==> src/rtl/load_store_unit_if.sv <==
// Request/response and word-memory bus bundle for the load/store unit.
// master = requester plus memory model side, slave = the load/store unit.
`ifndef DATA_BITS
`define DATA_BITS 32
`endif

interface load_store_unit_if #(
    parameter int WORD_ADDR_BITS = `DATA_BITS - 2
);
    logic                      req_valid;
    logic                      req_ready;
    logic                      req_write;
    logic [2:0]                req_funct3;
    logic [31:0]               req_address;
    logic [31:0]               req_wdata;
    logic                      resp_valid;
    logic [31:0]               resp_rdata;
    logic                      resp_error;
    logic [WORD_ADDR_BITS-1:0] mem_address;
    logic [3:0]                mem_byteena;
    logic [31:0]               mem_data;
    logic                      mem_wren;
    logic [31:0]               mem_q;

    modport master (
        output req_valid, req_write, req_funct3, req_address, req_wdata,
        output mem_q,
        input  req_ready, resp_valid, resp_rdata, resp_error,
        input  mem_address, mem_byteena, mem_data, mem_wren
    );

    modport slave (
        input  req_valid, req_write, req_funct3, req_address, req_wdata,
        input  mem_q,
        output req_ready, resp_valid, resp_rdata, resp_error,
        output mem_address, mem_byteena, mem_data, mem_wren
    );
endinterface

==> src/rtl/load_store_unit.sv <==
// Byte-addressed load/store engine on a word-organised memory port.
// Define MISALIGNED_SPLIT_EN to split word-crossing accesses into two words.
`ifndef DATA_BITS
`define DATA_BITS 32
`endif

module load_store_unit #(
    parameter int WORD_ADDR_BITS = `DATA_BITS - 2
) (
    input  logic               clock,
    input  logic               reset,
    load_store_unit_if.slave   bus
);

`ifdef MISALIGNED_SPLIT_EN
    typedef enum logic [1:0] {IDLE, ACC0, ACC1, DONE} state_t;
`else
    typedef enum logic [1:0] {IDLE, ACC0, DONE} state_t;
`endif

    state_t state, next;

    logic        wr_q;
    logic [2:0]  f3_q;
    logic [31:0] addr_q;
    logic [31:0] wdata_q;
    logic [31:0] lo_q;
    logic [31:0] rdata_q;
    logic        err_q;

    function automatic logic [3:0] lanes(input logic [1:0] sz);
        unique case (sz)
            2'b00:   lanes = 4'b0001;
            2'b01:   lanes = 4'b0011;
            default: lanes = 4'b1111;
        endcase
    endfunction

    function automatic logic legal(input logic w, input logic [2:0] f);
        if (w) legal = (f == 3'b000) || (f == 3'b001) || (f == 3'b010);
        else   legal = (f != 3'b011) && (f[2:1] != 2'b11);
    endfunction

    logic [7:0]  mask_in;
    logic [7:0]  mask;
    logic        bad_in;
    logic [63:0] wshift;
    logic [31:0] lo_src;
    logic [31:0] hi_src;
    logic [63:0] joined;
    logic [31:0] ext;
    logic [WORD_ADDR_BITS-1:0] word_q;

    assign mask_in = {4'b0, lanes(bus.req_funct3[1:0])} << bus.req_address[1:0];
    assign mask    = {4'b0, lanes(f3_q[1:0])} << addr_q[1:0];
    assign wshift  = {32'b0, wdata_q} << {addr_q[1:0], 3'b000};
    assign word_q  = addr_q[WORD_ADDR_BITS+1:2];

`ifdef MISALIGNED_SPLIT_EN
    assign bad_in = !legal(bus.req_write, bus.req_funct3);
`else
    assign bad_in = !legal(bus.req_write, bus.req_funct3) || (|mask_in[7:4]);
`endif

    always_ff @(posedge clock or posedge reset) begin
        if (reset) state <= IDLE;
        else       state <= next;
    end

    always_comb begin
        next            = state;
        bus.mem_address = '0;
        bus.mem_byteena = 4'b0;
        bus.mem_data    = 32'b0;
        bus.mem_wren    = 1'b0;
        bus.resp_valid  = 1'b0;
        lo_src          = lo_q;
        hi_src          = 32'b0;
        unique case (state)
            IDLE: begin
                if (bus.req_valid) next = bad_in ? DONE : ACC0;
            end
            ACC0: begin
                bus.mem_address = word_q;
                bus.mem_byteena = mask[3:0];
                bus.mem_data    = wshift[31:0];
                bus.mem_wren    = wr_q && (|mask[3:0]);
                lo_src          = bus.mem_q;
`ifdef MISALIGNED_SPLIT_EN
                next            = (|mask[7:4]) ? ACC1 : DONE;
`else
                next            = DONE;
`endif
            end
`ifdef MISALIGNED_SPLIT_EN
            ACC1: begin
                bus.mem_address = word_q + {{(WORD_ADDR_BITS-1){1'b0}}, 1'b1};
                bus.mem_byteena = mask[7:4];
                bus.mem_data    = wshift[63:32];
                bus.mem_wren    = wr_q && (|mask[7:4]);
                hi_src          = bus.mem_q;
                next            = DONE;
            end
`endif
            DONE: begin
                bus.resp_valid = 1'b1;
                next           = IDLE;
            end
            default: next = IDLE;
        endcase
    end

    // Result is formed on the edge leaving the last access, so DONE only presents it.
    assign joined = {hi_src, lo_src} >> {addr_q[1:0], 3'b000};

    always_comb begin
        ext = joined[31:0];
        unique case (f3_q[1:0])
            2'b00:   ext = {{24{!f3_q[2] && joined[7]}}, joined[7:0]};
            2'b01:   ext = {{16{!f3_q[2] && joined[15]}}, joined[15:0]};
            default: ext = joined[31:0];
        endcase
    end

    always_ff @(posedge clock or posedge reset) begin
        if (reset) begin
            wr_q    <= 1'b0;
            f3_q    <= 3'b0;
            addr_q  <= 32'b0;
            wdata_q <= 32'b0;
            lo_q    <= 32'b0;
            rdata_q <= 32'b0;
            err_q   <= 1'b0;
        end else begin
            if (state == IDLE && bus.req_valid) begin
                wr_q    <= bus.req_write;
                f3_q    <= bus.req_funct3;
                addr_q  <= bus.req_address;
                wdata_q <= bus.req_wdata;
            end
            if (state == ACC0) lo_q <= bus.mem_q;
            if (next == DONE && state != DONE) begin
                if (state == IDLE) begin
                    rdata_q <= 32'b0;
                    err_q   <= 1'b1;
                end else begin
                    rdata_q <= wr_q ? 32'b0 : ext;
                    err_q   <= 1'b0;
                end
            end
        end
    end

    assign bus.req_ready  = (state == IDLE) && !reset;
    assign bus.resp_rdata = rdata_q;
    assign bus.resp_error = err_q;

endmodule
==> src/flat_wrapper.sv <==
// flat-port wrapper written by rule: the top's interface ports become plain ports
module load_store_unit_flat 
#(
    parameter int WORD_ADDR_BITS = `DATA_BITS - 2
)
  (clock, reset, bus_req_valid, bus_req_write, bus_req_funct3, bus_req_address, bus_req_wdata, bus_mem_q, bus_req_ready, bus_resp_valid, bus_resp_rdata, bus_resp_error, bus_mem_address, bus_mem_byteena, bus_mem_data, bus_mem_wren);
  load_store_unit_if #(.WORD_ADDR_BITS(WORD_ADDR_BITS)) bus_i ();
  input  logic clock;
  input  logic reset;
  input wire logic [$bits(bus_i.req_valid)-1:0] bus_req_valid;
  input wire logic [$bits(bus_i.req_write)-1:0] bus_req_write;
  input wire logic [$bits(bus_i.req_funct3)-1:0] bus_req_funct3;
  input wire logic [$bits(bus_i.req_address)-1:0] bus_req_address;
  input wire logic [$bits(bus_i.req_wdata)-1:0] bus_req_wdata;
  input wire logic [$bits(bus_i.mem_q)-1:0] bus_mem_q;
  output wire logic [$bits(bus_i.req_ready)-1:0] bus_req_ready;
  output wire logic [$bits(bus_i.resp_valid)-1:0] bus_resp_valid;
  output wire logic [$bits(bus_i.resp_rdata)-1:0] bus_resp_rdata;
  output wire logic [$bits(bus_i.resp_error)-1:0] bus_resp_error;
  output wire logic [$bits(bus_i.mem_address)-1:0] bus_mem_address;
  output wire logic [$bits(bus_i.mem_byteena)-1:0] bus_mem_byteena;
  output wire logic [$bits(bus_i.mem_data)-1:0] bus_mem_data;
  output wire logic [$bits(bus_i.mem_wren)-1:0] bus_mem_wren;
  assign bus_i.req_valid = bus_req_valid;
  assign bus_i.req_write = bus_req_write;
  assign bus_i.req_funct3 = bus_req_funct3;
  assign bus_i.req_address = bus_req_address;
  assign bus_i.req_wdata = bus_req_wdata;
  assign bus_i.mem_q = bus_mem_q;
  assign bus_req_ready = bus_i.req_ready;
  assign bus_resp_valid = bus_i.resp_valid;
  assign bus_resp_rdata = bus_i.resp_rdata;
  assign bus_resp_error = bus_i.resp_error;
  assign bus_mem_address = bus_i.mem_address;
  assign bus_mem_byteena = bus_i.mem_byteena;
  assign bus_mem_data = bus_i.mem_data;
  assign bus_mem_wren = bus_i.mem_wren;
  load_store_unit #(.WORD_ADDR_BITS(WORD_ADDR_BITS)) u_core (.clock(clock), .reset(reset), .bus(bus_i));
endmodule
==> config.mk <==
export PLATFORM = ihp-sg13g2
export DESIGN_NAME = load_store_unit_flat
export DESIGN_NICKNAME = d
export VERILOG_FILES = /design/src/rtl/load_store_unit_if.sv /design/src/rtl/load_store_unit.sv /design/src/flat_wrapper.sv
export SDC_FILE = /design/constraint.sdc
export NUM_CORES = 1
export LEC_CHECK = 0
export CORE_MARGIN = 20
export CORE_UTILIZATION = 66
export CTS_BUF_LIST = sg13g2_buf_4
export DETAILED_ROUTE_END_ITERATION = 8
export DONT_BUFFER_PORTS = 1
export PLACE_DENSITY_LB_ADDON = 0.3
export SLEW_MARGIN = 5
export SYNTH_ARGS = -nofsm -noshare
export SYNTH_HDL_FRONTEND = slang
export SYNTH_SLANG_ARGS = --single-unit
==> constraint.sdc <==
create_clock -name clock -period 5.59 [get_ports clock]
set_input_delay 0.8385 -clock clock [delete_from_list [all_inputs] [get_ports clock]]
set_output_delay 0.8385 -clock clock [all_outputs]
set_load 0.02 [all_outputs]
# Word-level counts from Yosys, hierarchy flattened
# Cells that the tools add are included.
# word_totals
ff_bits	135
inputBits	103
elab_cells	57
# classes
n_eq_ne	10
shift	4
muxes	16
reduce_logical	19
# op_table
op	count
two-way mux 32 bit	4
case mux 32 bit (2 select lines)	1
<< shifter 32 x 5 -> 32 bit	1
>> shifter 32 x 5 -> 32 bit	1
two-way mux 30 bit	1
case mux 4 bit (2 select lines)	2
OR reduction 4 bit	2
<< shifter 4 x 2 -> 8 bit	1
logical AND 1 bit	7
== test 2 x 1 -> 1 bit, second input constant	3
zero test 2 bit	3
== test 2 bit, second input constant	2
two-way mux 1 bit	4
two-way mux 2 bit	2
two-way mux 4 bit	1
!= test 2 bit, second input constant	2
case mux 2 bit (2 select lines)	1
<< shifter 4 x 2 -> 4 bit	1
== test 3 x 1 -> 1 bit, second input constant	1
== test 3 x 2 -> 1 bit, second input constant	1
zero test 1 bit	3
zero test 3 bit	1
logical OR 1 bit	3
!= test 3 x 2 -> 1 bit, second input constant	1

# Logic depth before layout (Yosys ltp)
# Gate-level depths: netlist (run 1).
# logic_depth
ltp_word	11
mapped_depth	9

# Worst setup path after synthesis (run 1)
# Ideal clock, no wire load.
# synth_path
kind	input-to-output
from	input port reset
to	output port bus_req_ready
t_arrival_ns	1.057
t_required_ns	4.752
setup_slack_ns	3.694
path_stages	1
n_path_buf	0
path_cell_list	nor3_1
# synth_between
elab_chain_cells	2
# synth_rtl
item	line_no	rtl
start: declaration	flat_wrapper.sv:9	input logic reset;
zero test 1 bit (no source line)	--	
logical AND 1 bit	load_store_unit.sv:154	assign bus.req_ready = (state == IDLE) && !reset;
end: declaration	flat_wrapper.sv:16	output wire logic [$bits(bus_i.req_ready)-1:0] bus_req_ready;
# Every way passes these cells.

# Final worst setup path (run 1)
# layout_path
from	register u_core.addr_q[0]
to	output port bus_mem_data[31]
# layout_between
elab_chain_cells	2
# layout_rtl
item	line_no	rtl
start: declaration	load_store_unit.sv:25	logic [31:0] addr_q;
start signal: assignment	load_store_unit.sv:138	addr_q <= bus.req_address;
<< shifter 32 x 5 -> 32 bit	load_store_unit.sv:56	assign wshift = {32'b0, wdata_q} << {addr_q[1:0], 3'b000};
two-way mux 32 bit	load_store_unit.sv:79	unique case (state)
end: declaration	flat_wrapper.sv:22	output wire logic [$bits(bus_i.mem_data)-1:0] bus_mem_data;
# Every way passes these cells.

==> results.toml, run 1 <==
[floorplanning]
die_h_um = 171
num_io_pins = 205
coreArea_mm2 = 0.0163
tapCellCount = 0
die_x_um = 171
dieArea_mm2 = 0.0293
fp-row-count = 33
initial_core_util_pct = 69.8

[worst_setup_path]
cp_slowest_cell = "nor3_1"
crit_family = "buffers and inverters"
cp-end-kind = "output pin"
required_ns = 4.75
reg2reg_to = "u_core.bus.resp_rdata[20]$_DFFE_PP0P_"
cp-start-kind = "flip-flop"
cpMostUsedCell = "buf_1"
slowest_delay_ns = 0.30
r2r_cells = 9
worstSetupPathType = "reg -> out"
path_cells = "buf_1 > buf_1 > buf_1 > mux2_1 > nor2_1 > nor3_1"
crit_fanout = 8
r2r-start = "u_core.state[1]$_DFF_PP0_"
reg2reg_slack_ns = 3.67
crit_buf_inv = 3
arrival_ns = 1.84

[cells_and_area]
drive_above_1_share_pct = 8.90
area_growth_pct = 6.85
fin_util_pct = 74.5
design_area_mm2 = 0.0121
layout.nets = 733
antennaDiodeCount = 0

[yosys]
synth-seq-cells = 127
synth_top_area_share_pct = 54.8
yosysWarningCount = 1
synth_cell_types = 30
netlist_area_mm2 = 0.0114
synth.avg_cell_area_um2 = 20.4
postSynthCellCount = 557
synth-seq-area-share_pct = 54.8
synthFlopType = "dfrbpq_1"
synth_common_cells = "dfrbpq_1, mux2_1, and2_1"
synth.most_common_cell = "dfrbpq_1"
synth_top_cell_by_area = "dfrbpq_1"
synth_nets = 660
synth_area_leaders = "dfrbpq_1, mux2_1, and2_1"

[power]
powerDensity_mw_per_mm2 = 213
p_sw_mw = 0.559
power_leakage_nw = 339
power_frac_clock_pct = 21.4
ir_drop_mv = 2.60
switching_share_pct = 21.6
p_int_mw = 2.03
power_mw = 2.59
combPwrFrac_pct = 17.2
p_seq_share_pct = 61.4

[timing]
drv_fanout = 1
fmax_mhz = 374
setup_viol = 0
max_slew.worst_pin.slew_ns = 0.399
tns_ns = 0
finalClockSkew_ns = 0.00995
hold_violations = 0
slew_headroom_pct = 84.1
holdWs_ns = 0.317
min_period_ns = 2.67
drv_slew = 0
rsz0062_at_grt = "false"
period_share_pct = 47.8

[global_route]
track_usage_pct = 11.1
grt_util_metal4_pct = 0.126
grtUsagemetal2_pct = 28.1
grt_overflow_total = 0
grt_max_degree = 17
grt_pass1_wl_um = 35800
antenna_found_initial = 0
grt_use_metal3_pct = 17.3
grt_pass1_vias = 4676
grt.busiest_layer = "Metal2"

[clocking]
cts_hold_buf = 0
h-tree-depth = 5
cts-root-buf = "buf_4"
cts_setup_buffers = 0
clock_sinks = 127
clk_pin_slew_ns = 0.04
ctsResizeCount = 0
clockBufferDepth = 3
numCtsBuffers = 49
clock_latency_ns = 0.37
cts_tree = "done"

[route]
drc = 0
post_drt_wl_per_cell_um = 38.7
drt_first_pass_iters = 4
drt-initial-drc-count = 201
wl_um = 24300
postRouteAntennaNets = 0
vias_per_cell = 7.01
vias = 4411

[place]
gp_congestion = 0.599
dp_hpwl_um = 19500
placed_area_mm2 = 0.0114
portBuffers = 0

[hold_path]
min_path_cells = 1
min-delay-start = "u_core.addr_q[11]$_DFFE_PP0P_"
hold_class = "reg -> reg"
min_to = "u_core.addr_q[11]$_DFFE_PP0P_"

[run_status]
violations = "max-fanout violations"
outcome = "complete, but fails checks"

[job]
max_cap_viol_count = 0
-- routing by layer --
layer,part of all wire (%),vias to the layer above,wire length (um)
Metal5,0,-,0
Metal4,3.9,0,949
Metal3,44,141,10600
Metal2,52,2062,12700
Metal1,-,2208,-
-- stage by stage --
step	setup slack [ns]	std cells
detailed placement	3.31	579
floorplan	2.37	557
global placement	3.37	579
global route	2.78	629
CTS	2.91	629
finish	2.92	629
-- registers in the layout, summed over array words and instances (netlist names) --
| name | flops |
|---|---|
| u_core.state | 2 |
| u_core.bus.resp_rdata | 32 |
| u_core.addr_q | 32 |
| u_core.lo_q | 24 |
| u_core.f3_q | 3 |
| u_core.wdata_q | 32 |
| u_core.bus.resp_error | 1 |
| u_core.wr_q | 1 |
-- cells in the final DEF, fill, tap and decap left out --
| cell type | n |
|---|---|
| inv_2 | 1 |
| nor2b_1 | 3 |
| a21o_1 | 9 |
| or3_1 | 2 |
| and2_1 | 73 |
| nand2b_2 | 1 |
| nand3_1 | 18 |
| dfrbpq_1 | 127 |
| o21ai_1 | 20 |
| nor4_1 | 7 |
| buf_4 | 49 |
| buf_1 | 67 |
| inv_1 | 6 |
| nor3_2 | 1 |
| nor2_2 | 2 |
| or2_1 | 1 |
| and4_1 | 1 |
| nor2b_2 | 1 |
| a21oi_1 | 4 |
| nor4_2 | 1 |
| nor2_1 | 49 |
| mux2_1 | 126 |
| a221oi_1 | 7 |
| and3_1 | 2 |
| nor3_1 | 12 |
| a22oi_1 | 32 |
| nand2b_1 | 3 |
| nand2_1 | 4 |
-- logic make-up (layout without fill, tap and decap cells) --
group	Yosys count	count (layout)	share of synthesized area [%]
flip-flops	127	127	54.8
AND/OR/NAND/NOR	181	181	14.2
multiplexers	126	126	20.1
AO/OA/AOI/OAI	72	72	6.87
buffers and inverters	51	123	4.04
-- power groups by stage --
stage	logic (mW)	clock network, mW	registers, mW
after floorplan	0.357	0	1.57
after global placement	0.426	0	1.59
after detailed placement	0.438	0	1.60
after CTS	0.441	0.554	1.59
after global routing	0.481	0.599	1.60
final	0.444	0.554	1.59
-- final cells by class --
type / count / area [um2]
Fill cell: 680 / 4150
Sequential cell: 127 / 6220
Clock inverter: 1 / 5.44
Multi-Input combinational cell: 379 / 4680
Clock buffer: 49 / 711
Inverter: 6 / 34.5
Timing Repair Buffer: 67 / 486
-- worst max-delay path by stage --
stage | from | end | slack, ns | cells after the start
after global routing | u_core.addr_q[0]$_DFFE_PP0P_ | bus_mem_data[29] | 2.78 | 6
after CTS | u_core.addr_q[0]$_DFFE_PP0P_ | bus_mem_data[29] | 2.91 | 6
final | u_core.addr_q[0]$_DFFE_PP0P_ | bus_mem_data[31] | 2.92 | 6
after global placement | u_core.addr_q[0]$_DFFE_PP0P_ | bus_mem_data[31] | 3.37 | 6
after detailed placement | u_core.addr_q[0]$_DFFE_PP0P_ | bus_mem_data[29] | 3.31 | 6
after floorplan | reset | u_core.addr_q[0]$_DFFE_PP0P_ | 2.37 | 1
(Power assumes the default switching activity.)
==> run 2, diff against run 1 <==
Settings changed: CORE_UTILIZATION 66 to 63.
Clock period 5.59 ns to 2.6 ns, I/O delays scaled along.
==> results.toml, run 2 (synthesis results as in run 1) <==
[worst_setup_path]
arrival_ns = 1.57
worstSetupPathType = "reg -> out"
slowest_delay_ns = 0.24
cpMostUsedCell = "buf_1"
path_cells = "nand2b_2 > buf_1 > nor3_2 > buf_1 > and2_1"
cp-start-kind = "flip-flop"
required_ns = 2.21
cp-end-kind = "output pin"
crit_family = "simple AND/OR/NAND/NOR gates"
crit_fanout = 8
cp_slowest_cell = "buf_1"
crit_buf_inv = 2

[clocking]
clockBufferDepth = 3
ctsResizeCount = 0
h-tree-depth = 5
cts_tree = "done"
clk_pin_slew_ns = 0.03
cts_setup_buffers = 0
clock_sinks = 127
numCtsBuffers = 49
cts_hold_buf = 0
clock_latency_ns = 0.37
cts-root-buf = "buf_4"

[cells_and_area]
final_cells = 633
drive_above_1_share_pct = 9.00
layout_common_cells = "dfrbpq_1, mux2_1, and2_1"
layout.nets = 737
area_growth_pct = 7.12
final_common_cell = "dfrbpq_1"
antennaDiodeCount = 0

[route]
wl_metal4_um = 510
wl_metal2_um = 12800
vias_per_cell = 7.00
vias = 4433
drt-initial-drc-count = 232
postRouteAntennaNets = 0
wl_um = 24400
drc = 0
post_drt_wl_per_cell_um = 38.5
wl_metal3_um = 11100
drt_first_pass_iters = 4

[timing]
tns_ns = 0
drv_fanout = 1
drv_slew = 0
rsz0062_at_grt = "false"
period_share_pct = 75.4
setup_viol = 0
max_slew.worst_pin.slew_ns = 0.412
holdWs_ns = 0.126
fmax_mhz = 510
slew_headroom_pct = 83.6
hold_violations = 0
finalClockSkew_ns = 0.0120
min_period_ns = 1.96

[floorplanning]
num_io_pins = 205
coreArea_mm2 = 0.0172
dieArea_mm2 = 0.0304
tapCellCount = 0
die_x_um = 174
initial_core_util_pct = 66.0
fp-row-count = 34
die_h_um = 174

[global_route]
track_usage_pct = 10.6
grt_pass1_vias = 4705
grt_max_degree = 17
antenna_found_initial = 0
grt_overflow_total = 0
grt_pass1_wl_um = 36100

[place]
dp_hpwl_um = 19500
gp_congestion = 0.610
placedCellCount = 583
portBuffers = 0

[power]
power_leakage_nw = 396
powerDensity_mw_per_mm2 = 457
p_seq_share_pct = 61.3
p_int_mw = 4.36
power_frac_clock_pct = 21.5
ir_drop_mv = 6.38
combPwrFrac_pct = 17.2
switching_share_pct = 21.6
p_sw_mw = 1.20

[run_status]
violations = "max-fanout violations"
outcome = "complete, but fails checks"

[hold_path]
hold_class = "in -> reg"

[job]
max_cap_viol_count = 0
## run 2: final cells by class
| cell class | count | area, um2 |
|---|---|---|
| Sequential cell | 127 | 6220 |
| Clock inverter | 1 | 5.44 |
| Clock buffer | 49 | 711 |
| Inverter | 6 | 36.3 |
| Multi-Input combinational cell | 379 | 4680 |
| Timing Repair Buffer | 71 | 515 |
| Fill cell | 755 | 5040 |
## run 2: worst register-to-register path, stage delays in order (launching register included)
cell and delay [ns]:
dfrbpq_1 0.22, nand2b_2 0.16, buf_1 0.19, buf_1 0.20, buf_1 0.23, mux2_1 0.26, mux2_1 0.15, a22oi_1 0.09
nand3_1 0.08
## run 2: power by group through the flow
stage | Combinational (mW) | Sequential [mW] | Clock, mW
floorplan | 0.767 | 3.37 | 0
global placement | 0.910 | 3.42 | 0
detailed placement | 0.937 | 3.44 | 0
CTS | 0.945 | 3.42 | 1.20
global route | 1.03 | 3.44 | 1.29
finish | 0.954 | 3.41 | 1.19
## run 2: path summary, 6_finish.rpt
check                                              from                               endpoint  slack, ns  cells past startpoint
setup / recovery              u_core.state[1]$_DFF_PP0_                        bus_mem_data[2]       0.64                      5
hold / removal                            bus_req_valid              u_core.state[0]$_DFF_PP0_       0.13                      1
setup reg to reg              u_core.state[1]$_DFF_PP0_  u_core.bus.resp_rdata[18]$_DFFE_PP0P_       0.90                      8
hold reg to reg            u_core.addr_q[8]$_DFFE_PP0P_           u_core.addr_q[8]$_DFFE_PP0P_       0.32                      1
max in group asynchronous                         reset  u_core.bus.resp_rdata[11]$_DFFE_PP0P_       1.64                      4
min in group asynchronous                         reset              u_core.state[1]$_DFF_PP0_       0.21                      1
## run 2: metal layers
layer | vias to the layer above | GRT usage (%) | share of wire (%)
Metal1 | 2222 | - | -
Metal2 | 2108 | 26.5 | 52
Metal3 | 99 | 16.9 | 45
Metal4 | 4 | 0.0148 | 2.1
Metal5 | - | 0 | 0.066
## run 2: per-stage QoR
stage	worst slack (ns)	utilization (%)	power, mW	area (um2)
floorplan	0.890	-	4.13	11400
finish	0.641	70.7	5.56	12200
global placement	0.955	66.5	4.33	11500
global route	0.503	70.7	5.76	12200
CTS	0.618	70.7	5.56	12200
detailed placement	0.915	66.5	4.38	11500
